--- config.mk ---
export PLATFORM = ihp-sg13g2
export DESIGN_NAME = nibble_add_seq
export DESIGN_NICKNAME = d
export VERILOG_FILES = /design/src/rtl/nibble_add_pkg.sv /design/src/rtl/nibble_add_seq_add4_slice.sv /design/src/rtl/nibble_add_seq.sv
export SDC_FILE = /design/constraint.sdc
export NUM_CORES = 1
export LEC_CHECK = 0
export BUFFER_PORTS_ARGS = -buffer_cell sg13g2_buf_2
export CORE_UTILIZATION = 55
export DETAILED_ROUTE_END_ITERATION = 8
export PLACE_DENSITY = 0.8
export SKIP_CTS_REPAIR_TIMING = 1
export SLEW_MARGIN = 20
export SYNTH_ARGS = -nofsm -noshare
export SYNTH_HDL_FRONTEND = slang
export SYNTH_SLANG_ARGS = --single-unit
export TNS_END_PERCENT = 30
--- constraint.sdc ---
create_clock -name clk -period 1.6 [get_ports clk]
set_clock_uncertainty 0.15 [all_clocks]
set_input_delay 0.32 -clock clk [delete_from_list [all_inputs] [get_ports clk]]
set_output_delay 0.32 -clock clk [all_outputs]
set_load 0.03 [all_outputs]
--- src/rtl/nibble_add_pkg.sv ---
// rtl/nibble_add_pkg.sv - shared types and sizing helpers for the nibble-serial adder
package nibble_add_pkg;

    localparam int NIB_W = 4;

    typedef enum logic {
        IDLE = 1'b0,
        ADD  = 1'b1
    } state_t;

    // One spare bit so the count to NIBBLES-1 never wraps, even for NIBBLES=1.
    function automatic int cnt_width(input int nibbles);
        return $clog2(nibbles) + 1;
    endfunction

endpackage

--- src/rtl/nibble_add_seq_add4_slice.sv ---
// rtl/nibble_add_seq_add4_slice.sv - combinational 4-bit ripple-carry adder slice
module add4_slice (
    output logic [3:0] Sum,
    output logic       co,
    input  logic [3:0] A,
    input  logic [3:0] B,
    input  logic       cin
);

    logic [4:0] w_c;

    assign w_c[0] = cin;

    for (genvar i = 0; i < 4; i++) begin : g_bit
        assign Sum[i]   = A[i] ^ B[i] ^ w_c[i];
        assign w_c[i+1] = (A[i] & B[i]) | (w_c[i] & (A[i] ^ B[i]));
    end

    assign co = w_c[4];

endmodule

--- src/rtl/nibble_add_seq.sv ---
// rtl/nibble_add_seq.sv - nibble-serial wide adder; NIBBLE_ADD_SEQ_SUB_EN adds a subtract mode
module nibble_add_seq
    import nibble_add_pkg::*;
#(
    parameter int NIBBLES = 4
) (
    input  logic                     clk,
    input  logic                     rst,
    input  logic                     start,
    input  logic [NIB_W*NIBBLES-1:0] a,
    input  logic [NIB_W*NIBBLES-1:0] b,
    input  logic                     cin,
`ifdef NIBBLE_ADD_SEQ_SUB_EN
    input  logic                     sub,
`endif
    output logic                     busy,
    output logic                     done,
    output logic [NIB_W*NIBBLES-1:0] sum,
    output logic                     cout
);

    localparam int W     = NIB_W * NIBBLES;
    localparam int CNT_W = cnt_width(NIBBLES);

    state_t           r_state;
    state_t           w_state_nxt;
    logic [W-1:0]     r_a_sh;
    logic [W-1:0]     r_b_sh;
    logic [W-1:0]     r_acc_sh;
    logic [W-1:0]     r_sum;
    logic             r_carry;
    logic             r_cout;
    logic             r_done;
    logic [CNT_W-1:0] r_cnt;

    logic [W-1:0]     w_acc_nxt;
    logic [W-1:0]     w_b_in;
    logic             w_cin_in;
    logic [3:0]       w_slice_sum;
    logic             w_slice_co;
    logic             w_accept;
    logic             w_last;

`ifdef NIBBLE_ADD_SEQ_SUB_EN
    // a - b - cin == a + ~b + ~cin; a final carry of 1 means no borrow.
    assign w_b_in   = sub ? ~b : b;
    assign w_cin_in = sub ? ~cin : cin;
`else
    assign w_b_in   = b;
    assign w_cin_in = cin;
`endif

    add4_slice u_slice (
        .Sum (w_slice_sum),
        .co  (w_slice_co),
        .A   (r_a_sh[NIB_W-1:0]),
        .B   (r_b_sh[NIB_W-1:0]),
        .cin (r_carry)
    );

    if (NIBBLES == 1) begin : g_acc_one
        assign w_acc_nxt = w_slice_sum;
    end else begin : g_acc_many
        assign w_acc_nxt = {w_slice_sum, r_acc_sh[W-1:NIB_W]};
    end

    always_comb begin
        w_state_nxt = r_state;
        w_accept    = 1'b0;
        w_last      = 1'b0;
        case (r_state)
            IDLE: begin
                if (start) begin
                    w_accept    = 1'b1;
                    w_state_nxt = ADD;
                end
            end
            ADD: begin
                w_last = (r_cnt == CNT_W'(NIBBLES - 1));
                if (w_last) begin
                    w_state_nxt = IDLE;
                end
            end
            default: w_state_nxt = IDLE;
        endcase
    end

    always_ff @(posedge clk) begin
        if (rst) begin
            r_state <= IDLE;
        end else begin
            r_state <= w_state_nxt;
        end
    end

    always_ff @(posedge clk) begin
        if (rst) begin
            r_a_sh   <= '0;
            r_b_sh   <= '0;
            r_acc_sh <= '0;
            r_carry  <= 1'b0;
            r_cnt    <= '0;
            r_sum    <= '0;
            r_cout   <= 1'b0;
            r_done   <= 1'b0;
        end else begin
            r_done <= 1'b0;
            if (w_accept) begin
                r_a_sh  <= a;
                r_b_sh  <= w_b_in;
                r_carry <= w_cin_in;
                r_cnt   <= '0;
            end else if (r_state == ADD) begin
                r_a_sh   <= r_a_sh >> NIB_W;
                r_b_sh   <= r_b_sh >> NIB_W;
                r_acc_sh <= w_acc_nxt;
                r_carry  <= w_slice_co;
                r_cnt    <= r_cnt + CNT_W'(1);
                if (w_last) begin
                    r_sum  <= w_acc_nxt;
                    r_cout <= w_slice_co;
                    r_done <= 1'b1;
                end
            end
        end
    end

    assign busy = (r_state == ADD);
    assign done = r_done;
    assign sum  = r_sum;
    assign cout = r_cout;

endmodule

-- After elaboration in Yosys (flattened, before gate mapping)
Cells that the tools add are included.
Widths: inputs -> output; s select.
- output and inout bits: 19
- bits in registers: 71
- equality and inequality tests: 1
- bitwise gates (word level): 22
- reductions and logical operators: 5
- $add $sub $neg: 1
- muxes and demuxes: 12
- operator list (operator ; count):
    $mux 16 ; 4
    $and 1x1->1 ; 8
    $xor 1x1->1 ; 8
    $mux 1 ; 7
    $or 1x1->1 ; 4
    $add 3x1->3 const B ; 1
    $eq 3x2->1 const B ; 1
    $reduce_and 3->1 ; 1
    $reduce_or 3->1 ; 1
    $not 1->1 ; 2
    $pmux 1 s2 ; 1
    $reduce_and 2->1 ; 1
    $reduce_bool 2->1 ; 1
    $reduce_or 2->1 ; 1

-- Logic depth before layout (Yosys ltp)
Gate-level depths: netlist (run 1).
- depth in word-level cells: 11
- gate-level depth with buffers: 6
- depth with buffers taken out: 5

-- Hierarchy
From an unflattened synthesis (run 1), not the netlist that was laid out.
- cell total of the unflattened synthesis: 345
- area, all modules: 6176.1 sq um
- by module, submodules not included (module ; sequential area each (sq um) ; area each (sq um) ; instances ; cells an instance):
    nibble_add_seq ; 3282.2 ; 5934.9 ; 1 ; 323
    add4_slice ; 0.0 ; 241.3 ; 1 ; 22

-- Worst setup path before layout (run 1)
OpenSTA, ideal clock, no wires.
- kind: input to register
- from: input start
- to: register r_a_sh[0]
- arrival time: 854 ps
- path buffers: 2
- slack: 470 ps
- stages: 5
- cells stage by stage: buf_4 > buf_2 > mux2_2 > nand2_1 > a21oi_1
- word-level cells in the longest chain between the ends: 3
- RTL lines (what ; RTL line ; source):
    start, declared ; nibble_add_seq.sv:9 ; input logic start,
    $mux 1 (*) ; nibble_add_seq.sv:73 ; if (start) begin
    $mux 1 (*) ; nibble_add_seq.sv:71 ; case (r_state)
    $mux 16 / $reduce_bool 2->1 (equally long branches) ; n/a ;
    end signal, assigned ; nibble_add_seq.sv:114 ; r_a_sh <= r_a_sh >> NIB_W;
    end, declared ; nibble_add_seq.sv:27 ; logic [W-1:0] r_a_sh;
Mark *: on every way between the ends. The rest lies on a longest branch, timed or not.
A chain may end at the register's enable or synchronous reset.

-- Final worst setup path (run 1)
- from: register r_state, in the netlist busy
- to: output busy
- RTL lines (what ; RTL line ; source):
    start, declared ; nibble_add_seq.sv:25 ; state_t r_state;
    start signal, assigned ; nibble_add_seq.sv:92 ; r_state <= w_state_nxt;
    end, declared ; nibble_add_seq.sv:16 ; output logic busy,
No word-level cell between the ends.

==> results of run 1 <==
flip-flops by register name, indices dropped and copies added, names as in the netlist:
| name | cells |
|---|---|
| r_acc_sh | 12 |
| sum | 16 |
| r_cnt | 3 |
| cout | 1 |
| r_b_sh | 16 |
| done | 1 |
| r_a_sh | 16 |
| busy | 1 |
| r_carry | 1 |
through the flow:
step	worst slack (ns)	util (%)
detailed placement	0.325	68.3
global placement	0.348	68.3
CTS	0.272	72.9
finish	0.293	74.0
global route	0.225	74.0
floorplan	0.470	-
logic make-up after synthesis:
kind of cell	after synthesis	synth area share (%)
buffers and inverters	27	3.52
other	1	0.125
multiplexers	25	7.82
flip-flops	67	56.4
AND/OR/NAND/NOR	134	17.2
AO/OA/AOI/OAI	79	12.5
XOR/XNOR	10	2.49
how the worst max path moves through the flow:
stage                     cells past startpoint             from  slack [ns]                       to
final                                         2  busy$_SDFF_PP0_        0.29                     busy
after global routing                          2  busy$_SDFF_PP0_        0.23                     busy
after CTS                                     2  busy$_SDFF_PP0_        0.27                     busy
after detailed placement                      5            start        0.33  r_b_sh[10]$_SDFFE_PP0P_
after global placement                        5            start        0.35   r_b_sh[3]$_SDFFE_PP0P_
after floorplan                               5            start        0.47   r_a_sh[0]$_SDFFE_PP0P_
power by group:
part / switching [mW] / internal (mW) / total (mW)
registers: 0.0297 / 2.34 / 2.37
logic: 0.132 / 0.113 / 0.245
clock network: 0.487 / 0.776 / 1.26
total: 0.648 / 3.23 / 3.88
tightest hold or removal path, stage by stage:
cell,delay [ns]
sg13g2_buf_2,0.06
sg13g2_nand2_1,0.03
sg13g2_a21oi_1,0.05
cells in the final DEF, fill, tap and decap left out, drive strengths merged, types with 7 or more instances in the layout:
cell,instances
tiehi,67
xnor2,7
dfrbpq,67
inv,17
mux2,25
buf,104
nand2,114
a21oi,70
dlygate4sd3,7
nor2,7
layout make-up:
type                    instances  area, um2  share of cell area (%)
inverters                       4       23.6                   0.317
repair buffers                 94        853                    11.5
flip-flops and latches         67       3280                    44.1
clock inverters                13       70.8                   0.952
tie cells                      67        486                    6.54
clock buffers                  17        392                    5.27
multi-input cells             248       2330                    31.3
routing by layer:
layer	global-route usage [%]	wire length (um)	vias up
Metal1	-	-	1445
Metal3	11.8	4210	50
Metal4	0.0243	272	3
Metal2	20.6	5820	1122
Metal5	0	45	-
==> run summary, run 1 <==
Synthesis
• 67 — synthesized flop and latch total
• 114 x sg13g2_nand2_1, 70 x sg13g2_a21oi_1, 67 x sg13g2_dfrbpq_1 — most used standard cells in the synthesized netlist
• sg13g2_nand2_1 — top-count cell post-synth
• 0.00582 mm2 — cell area after synthesis
• sg13g2_dfrbpq_1 56%, sg13g2_nand2_1 14%, sg13g2_a21oi_1 11% — leading cell types by total area after synthesis
• sg13g2_dfrbpq_1 — primary flip-flop cell chosen by synthesis mapping
• sg13g2_dfrbpq_1 — dominant cell type by area after synthesis
• 343 — synthesized instance count
• 56.4% — fraction of the yosys area taken by sequential cells
• 1 — Yosys warning total
• 56.4% — Yosys top cell area share
• 26 — Unique masters post-synth
• 17.0 um2 — Post-Synthesis Mean Instance Area

CTS
• 17 — TritonCTS buffer count
• done — clock tree from TritonCTS
• sg13g2_buf_4 — Root Buffer
• 4 — number of H-tree levels
• 0.33 ns — Worst-Skew Late Latency
• 0.03 ns — clock input transition at the sequential cells of the worst setup and hold paths
• 67 — sink count of the clock tree
• 2 — largest buffer count on any clock path

Critical path
• reg -> out — critical setup path kind
• 0.34 ns — R2R setup slack
• 0.20 ns — largest stage delay on the critical path
• sum[15]$_SDFFE_PP0P_ — reg-to-reg critical path endpoint
• 0.84 ns — Crit path arrival time
• r_a_sh[0]$_SDFFE_PP0P_ — Worst R2R Start
• 7 — maximum fanout along the worst path
• flip-flop — startpoint type of the worst setup path
• 1.13 ns — Worst Path Required
• primary output — Worst Setup End Kind
• buf_1, buf_2 — sequence of cells on the critical path
• sg13g2_dfrbpq_1 — CP max-delay cell
• 5 — cell count of the worst reg-to-reg path
• buffers and inverters — cell family with most CP delay
• 2 — number of buffer and inverter instances along the worst setup path

Global route
• 16,900 um — global-route wire length before repair
• 17 — largest net degree at the start of global routing
• 0 — number of antenna violations at the first check in global routing
• 2,749 — vias in the first global route
• 7.82% — combined global-route utilization of all metal layers
• 0 — remaining global-route overflow

Drt
• 4 — number of iterations in the first detailed-routing pass
• 0 — antenna-violating nets left
• 5.14 — Vias per Instance
• 0 — final routed DRC violation total
• 2,620 — routed via count
• 133 — DRC marker count from the first detailed-route iteration
• 20.3 um — wire length per cell
• 10,300 um — WL final

Cells and area
• 0 — antenna diode instance count
• 0.00744 mm2 — post-route cell area
• 27.7% — growth of design area from synthesis to finish
• 14.9% — share of final-layout standard cells stronger than drive strength 1
• 510 — Final Instance Count excl. Fillers
• 535 — nets@finish
• 454 — fill cell count

Die
• 0.0190 mm2 — area of the die
• 138 um — die height
• 26 — # rows
• 57.9% — initial core utilization
• 0 — n_taps
• 138 um — die extent in x
• 55 — IO Pins
• 0.0100 mm2 — area of the core region

Timing
• 0 — hold violation count in the final report
• 0 — number of setup violations in the final report
• 765 MHz — maximum operating frequency
• 0.0194 ns — Hold WS
• 1 — max-fanout violation count
• no — unrepaired setup endpoints after global routing
• 81.7% — share of the clock period used by the worst path
• 0 ns — Total Negative Setup Slacks
• 1.31 ns — post-layout minimum cycle time
• 87.3% — slew margin rel.
• 0.318 ns — Worst Max-Slew Pin Slew
• 0 — number of pins with negative max-slew slack in the final report

Place
• 54 — number of port buffers
• 473 — Placed Cells
• 0.00686 mm2 — instance area after placement
• 0.485 — final weighted congestion in routability-driven placement
• 7940 um — detailed placer's ending HPWL

Run
• 0 — max-capacitance violation count

Power
• 3.88 mW — overall power
• 522 mW/mm2 — power density normalized to cell area
• 203 nW — static leakage power
• 4.20 mV — peak supply drop

Run status
• max-fanout violations — violations in the final reports
• finished with violations — status

Min path
• 3 — cell depth of the worst hold path
• a[14] — beginning of the worst hold path
• r_a_sh[14]$_SDFFE_PP0P_ — worst min-delay path endpoint
• in -> reg — worst min-delay path category

(Power assumes the default switching activity.)
==> inputs of run 2 (changes only) <==
Settings changed: CORE_UTILIZATION 55 to 51, PLACE_DENSITY 0.8 to 0.78.
Clock period 1.6 ns to 1.1 ns, I/O delays scaled along.
==> run 2 against run 1 <==
  * The flow finishes with violations (max-fanout violations, negative setup slack)
  * Sequential cell count is the same
  * Count of clock-buffer cells in the layout is the same
  * Routed wire length grew 6.6%
  * Sequential share of layout area shrank 2.8 points
==> run summary, run 2 (synthesized netlist as in run 1, its figures left out) <==
Drt
• 0 — antenna-violating nets left
• 0 — final routed DRC violation total
• 2,776 — routed via count
• 11,000 um — WL final
• 20.1 um — wire length per cell
• 157 — DRC marker count from the first detailed-route iteration
• 4 — number of iterations in the first detailed-routing pass
• 5.06 — Vias per Instance

Cells and area
• sg13g2_nand2_1 — most common cell after layout, fill and taps aside
• 574 — nets@finish
• 0.00234 mm2 — area of the multi-input gates
• 0 — antenna diode instance count
• 19.9% — share of final-layout standard cells stronger than drive strength 1
• 73.3% — share of the core filled with cells
• 113 x sg13g2_nand2_1, 69 x sg13g2_a21oi_1, 67 x sg13g2_tiehi, 67 x sg13g2_buf_2, 61 x sg13g2_dfrbpq_1 — most frequent cells in the layout
• 499 — fill cell count
• 0.00329 mm2 — sequential standard cell area
• 36.8% — growth of design area from synthesis to finish

Global route
• 0 — number of antenna violations at the first check in global routing
• 17,400 um — global-route wire length before repair
• 2,848 — vias in the first global route
• 7.80% — combined global-route utilization of all metal layers
• 0 — remaining global-route overflow
• 17 — largest net degree at the start of global routing

Critical path
• reg -> reg — critical setup path kind
• 3 — maximum fanout along the worst path
• -0.05 ns — R2R setup slack
• r_carry$_SDFFE_PP0P_ — Worst R2R Start
• 1.21 ns — Crit path arrival time
• flip-flop — startpoint type of the worst setup path
• 1.16 ns — Worst Path Required
• flip-flop — Worst Setup End Kind
• 5 — cell count of the worst reg-to-reg path
• r_acc_sh[15]$_SDFFE_PP0P_ — reg-to-reg critical path endpoint

Timing
• 1 — max-fanout violation count
• 0 — number of pins with negative max-slew slack in the final report
• 0 — hold violation count in the final report
• 0.212 ns — Worst Max-Slew Pin Slew
• 1.15 ns — post-layout minimum cycle time
• -0.0518 ns — slack of the critical path
• 868 MHz — maximum operating frequency
• 105% — share of the clock period used by the worst path
• 5 — number of setup violations in the final report
• yes — unrepaired setup endpoints after global routing
• 91.6% — slew margin rel.
• 0.0222 ns — Hold WS

Place
• 8170 um — detailed placer's ending HPWL
• 54 — number of port buffers
• 0.488 — final weighted congestion in routability-driven placement

Power
• 12.2 mV — peak supply drop
• 234 nW — static leakage power
• 718 mW/mm2 — power density normalized to cell area

Die
• 27 — # rows
• 55 — IO Pins
• 0.0109 mm2 — area of the core region
• 0.0201 mm2 — area of the die
• 142 um — die extent in x
• 142 um — die height
• 53.5% — initial core utilization
• 0 — n_taps

CTS
• 2 — largest buffer count on any clock path
• 4 — number of H-tree levels
• 17 — TritonCTS buffer count
• done — clock tree from TritonCTS
• 67 — sink count of the clock tree
• 0.34 ns — Worst-Skew Late Latency
• 0.03 ns — clock input transition at the sequential cells of the worst setup and hold paths
• sg13g2_buf_4 — Root Buffer

Run
• 0 — max-capacitance violation count

Run status
• max-fanout violations, negative setup slack — violations in the final reports
• finished with violations — status

Min path
• in -> reg — worst min-delay path category
• 4 — cell depth of the worst hold path
• b[9] — beginning of the worst hold path
• r_b_sh[9]$_SDFFE_PP0P_ — worst min-delay path endpoint

run 2: cell types whose count changed in the layout (fill, tap and decap cells not counted), moves of 3 or more:
cell	change
sg13g2_dfrbpq_1	-6
sg13g2_buf_8	+6
sg13g2_buf_2	+12
sg13g2_buf_4	+5
sg13g2_dlygate4sd3_1	+3
sg13g2_dfrbpq_2	+6
sg13g2_buf_1	+12
run 2: final cells by class:
| class | count | area share, % |
|---|---|---|
| sequential | 67 | 41.3 |
| multi-input combinational | 248 | 29.4 |
| timing repair buffer | 133 | 17.0 |
| tie | 67 | 6.10 |
| clock buffer | 17 | 4.92 |
| clock inverter | 13 | 0.888 |
| inverter | 4 | 0.296 |
run 2: worst max-delay path: stages (launching register included):
cell and delay, ns:
sg13g2_dfrbpq_2 0.19, sg13g2_o21ai_1 0.09, sg13g2_a21o_1 0.13, sg13g2_a221oi_1 0.22, sg13g2_xnor2_1 0.15, sg13g2_a21oi_1 0.09
run 2: metrics by stage:
| stage | total power [mW] | cells | TNS [ns] | setup WS [ns] | instance area, um2 |
|---|---|---|---|---|---|
| finish | 5.72 | 549 | -0.120 | -0.0518 | 7970 |
| global route | 5.93 | 549 | -0.761 | -0.144 | 7970 |
| CTS | 5.70 | 528 | -0.293 | -0.0799 | 7620 |
| detailed placement | 3.86 | 498 | -0.165 | -0.0579 | 7150 |
| global placement | 3.84 | 498 | -0.0172 | -0.00902 | 7150 |
| floorplan | 3.70 | 409 | -0.00181 | -0.00137 | 6300 |
run 2: worst max-delay path by stage:
stage | from | endpoint | slack (ns) | cells past startpoint
floorplan | busy$_SDFF_PP0_ | r_cnt[2]$_SDFFE_PP0P_ | -0.001 | 5
global placement | r_a_sh[0]$_SDFFE_PP0P_ | r_acc_sh[15]$_SDFFE_PP0P_ | -0.009 | 5
detailed placement | r_a_sh[0]$_SDFFE_PP0P_ | r_acc_sh[15]$_SDFFE_PP0P_ | -0.06 | 5
CTS | busy$_SDFF_PP0_ | busy | -0.08 | 2
global route | r_carry$_SDFFE_PP0P_ | r_acc_sh[15]$_SDFFE_PP0P_ | -0.14 | 5
finish | r_carry$_SDFFE_PP0P_ | r_acc_sh[15]$_SDFFE_PP0P_ | -0.05 | 5
run 2: where the power goes:
part / internal, mW / total (mW) / switching (mW)
Sequential: 3.41 / 3.45 / 0.0392
Clock: 1.13 / 1.84 / 0.711
Combinational: 0.221 / 0.434 / 0.213
Total: 4.76 / 5.72 / 0.963
run 2: metal layers:
metal	share of wire, %	wire length (um)	GRT usage, %	vias up
Metal1	-	-	-	1534
Metal2	57	6230	20.2	1171
Metal4	2.9	325	0.0692	2
Metal5	0.036	4	0	-
Metal3	40	4460	11.9	69
==> inputs of run 3 (changes only) <==
==> constraint.sdc (replaced) <==
create_clock -name clk -period 1.1 [get_ports clk]
set_clock_uncertainty 0.15 [all_clocks]
set_input_delay 0.055 -clock clk [delete_from_list [all_inputs] [get_ports clk]]
set_output_delay 0.055 -clock clk [all_outputs]
set_load 0.03 [all_outputs]
==> run 3 against run 2 <==
  * The run still ends with max-fanout violations, negative setup slack unresolved
  * Critical endpoint is now cout$_SDFFE_PP0P_
  * Setup slack worse by 0.075 ns
  * Register-to-register slack worse by 0.07 ns
  * Sequential cell count is the same
  * Combinational power increased by 14%
  * Non-clock buffer count up 20
  * Sequential power about the same
  * Global-route usage shrank 0.13 points
  * Utilization increased by 2.9 points
==> run summary, run 3 (synthesized netlist as in run 1, its figures left out) <==
Run status
• finished with violations — status
• max-fanout violations, negative setup slack — violations in the final reports

Timing
• 0.211 ns — Worst Max-Slew Pin Slew
• yes — unrepaired setup endpoints after global routing
• 815 MHz — maximum operating frequency
• 0 — number of pins with negative max-slew slack in the final report
• 0.0630 ns — Hold WS
• 0 — hold violation count in the final report
• 91.6% — slew margin rel.
• 112% — share of the clock period used by the worst path
• 1 — max-fanout violation count
• 1.23 ns — post-layout minimum cycle time
• -0.127 ns — slack of the critical path
• 6 — number of setup violations in the final report
• -0.456 ns — Total Negative Setup Slacks

CTS
• 67 — sink count of the clock tree
• 0.34 ns — Worst-Skew Late Latency
• 2 — largest buffer count on any clock path
• 0.04 ns — clock input transition at the sequential cells of the worst setup and hold paths
• sg13g2_buf_4 — Root Buffer
• done — clock tree from TritonCTS
• 4 — number of H-tree levels
• 17 — TritonCTS buffer count

Drt
• 21.6 um — wire length per cell
• 0 — final routed DRC violation total
• 2,932 — routed via count
• 0 — antenna-violating nets left
• 4 — number of iterations in the first detailed-routing pass
• 5.15 — Vias per Instance
• 574 um — Metal4 wirelength from detailed routing
• 249 — DRC marker count from the first detailed-route iteration
• 6900 um — routed length on Metal2
• 4800 um — WL Metal3
• 12,300 um — WL final
• Metal4 — topmost layer with routed signal wires

Global route
• 2,860 — vias in the first global route
• 0 — remaining global-route overflow
• 7.67% — combined global-route utilization of all metal layers
• 17,300 um — global-route wire length before repair
• 17 — largest net degree at the start of global routing
• 0 — number of antenna violations at the first check in global routing

Critical path
• cout$_SDFFE_PP0P_ — reg-to-reg critical path endpoint
• flip-flop — startpoint type of the worst setup path
• -0.13 ns — R2R setup slack
• flip-flop — Worst Setup End Kind
• reg -> reg — critical setup path kind
• r_a_sh[1]$_SDFFE_PP0P_ — Worst R2R Start
• 1.28 ns — Crit path arrival time
• 5 — cell count of the worst reg-to-reg path
• 1.15 ns — Worst Path Required
• 5 — maximum fanout along the worst path

Place
• -0.0456 ns — post-place setup slack
• 0.488 — final weighted congestion in routability-driven placement
• 8300 um — detailed placer's ending HPWL
• 54 — number of port buffers

Cells and area
• 114 x sg13g2_nand2_1, 70 x sg13g2_a21oi_1, 70 x sg13g2_buf_2, 67 x sg13g2_tiehi, 64 x sg13g2_dfrbpq_1 — most frequent cells in the layout
• 17.6% — share of final-layout standard cells stronger than drive strength 1
• 0 — antenna diode instance count
• 76.2% — share of the core filled with cells
• 42.3% — growth of design area from synthesis to finish
• 462 — fill cell count
• 594 — nets@finish
• sg13g2_nand2_1 — most common cell after layout, fill and taps aside

Run
• 0 — max-capacitance violation count

Min path
• in -> reg — worst min-delay path category
• 5 — cell depth of the worst hold path
• start — beginning of the worst hold path
• r_a_sh[11]$_SDFFE_PP0P_ — worst min-delay path endpoint

Die
• 0.0201 mm2 — area of the die
• 0.0109 mm2 — area of the core region
• 0 — n_taps
• 142 um — die height
• 55 — IO Pins
• 142 um — die extent in x
• 53.5% — initial core utilization
• 27 — # rows

Power
• 14.3 mV — peak supply drop
• 0.981 mW — power dissipated by switching net loads
• 4.80 mW — internal power contribution
• 31.8% — fraction of power consumed by the clock network
• 17.0% — net switching share of the total power
• 223 nW — static leakage power
• 8.5% — part of the total power dissipated in combinational logic
• 59.6% — share of power burned in registers
• 5.78 mW — overall power
• 698 mW/mm2 — power density normalized to cell area

-- run 3: cell types whose count changed in the layout (fill, tap and decap cells not counted), sizes merged --
cell / change
buf: -12
dlygate4sd3: +32
-- run 3: worst max-delay path by stage --
stage	startpoint	end	slack, ns	cells past startpoint
3_5_place_dp	r_a_sh[0]$_SDFFE_PP0P_	cout$_SDFFE_PP0P_	-0.05	5
4_1_cts	busy$_SDFF_PP0_	r_cnt[1]$_SDFFE_PP0P_	-0.07	5
2_1_floorplan	busy$_SDFF_PP0_	r_cnt[2]$_SDFFE_PP0P_	-0.001	5
3_3_place_gp	r_a_sh[0]$_SDFFE_PP0P_	r_acc_sh[15]$_SDFFE_PP0P_	0.0005	5
5_1_grt	r_a_sh[1]$_SDFFE_PP0P_	cout$_SDFFE_PP0P_	-0.20	5
6_report	r_a_sh[1]$_SDFFE_PP0P_	cout$_SDFFE_PP0P_	-0.13	5
-- run 3: power groups by stage --
stage | logic, mW | registers [mW] | clock network (mW)
after global placement | 0.358 | 3.47 | 0
after CTS | 0.372 | 3.44 | 1.86
after detailed placement | 0.368 | 3.48 | 0
final | 0.494 | 3.45 | 1.84
after floorplan | 0.233 | 3.47 | 0
after global routing | 0.543 | 3.45 | 1.99
-- run 3: through the flow --
stage | std cells | area [um2]
finish | 569 | 8280
global route | 569 | 8280
global placement | 496 | 7070
floorplan | 409 | 6300
CTS | 527 | 7540
detailed placement | 497 | 7080
-- run 3: cell type report --
cell class	count	area (um2)	area share, %
clock inverter	13	70.8	0.854
tie	67	486	5.87
inverter	4	23.6	0.285
sequential	67	3290	39.7
timing repair buffer	153	1700	20.5
multi-input combinational	248	2330	28.1
clock buffer	17	392	4.73
-- run 3: critical path, cell delays in order (launching register included) --
cell	delay (ns)
sg13g2_dfrbpq_1	0.24
sg13g2_nor2_1	0.08
sg13g2_a21o_1	0.12
sg13g2_a221oi_1	0.22
sg13g2_a21oi_1	0.17
sg13g2_a21oi_1	0.11
-- run 3: routing by layer --
layer / vias up / global-route usage, %
Metal5: - / 0
Metal4: 0 / 0
Metal3: 94 / 11.7
Metal2: 1271 / 19.9
Metal1: 1567 / -
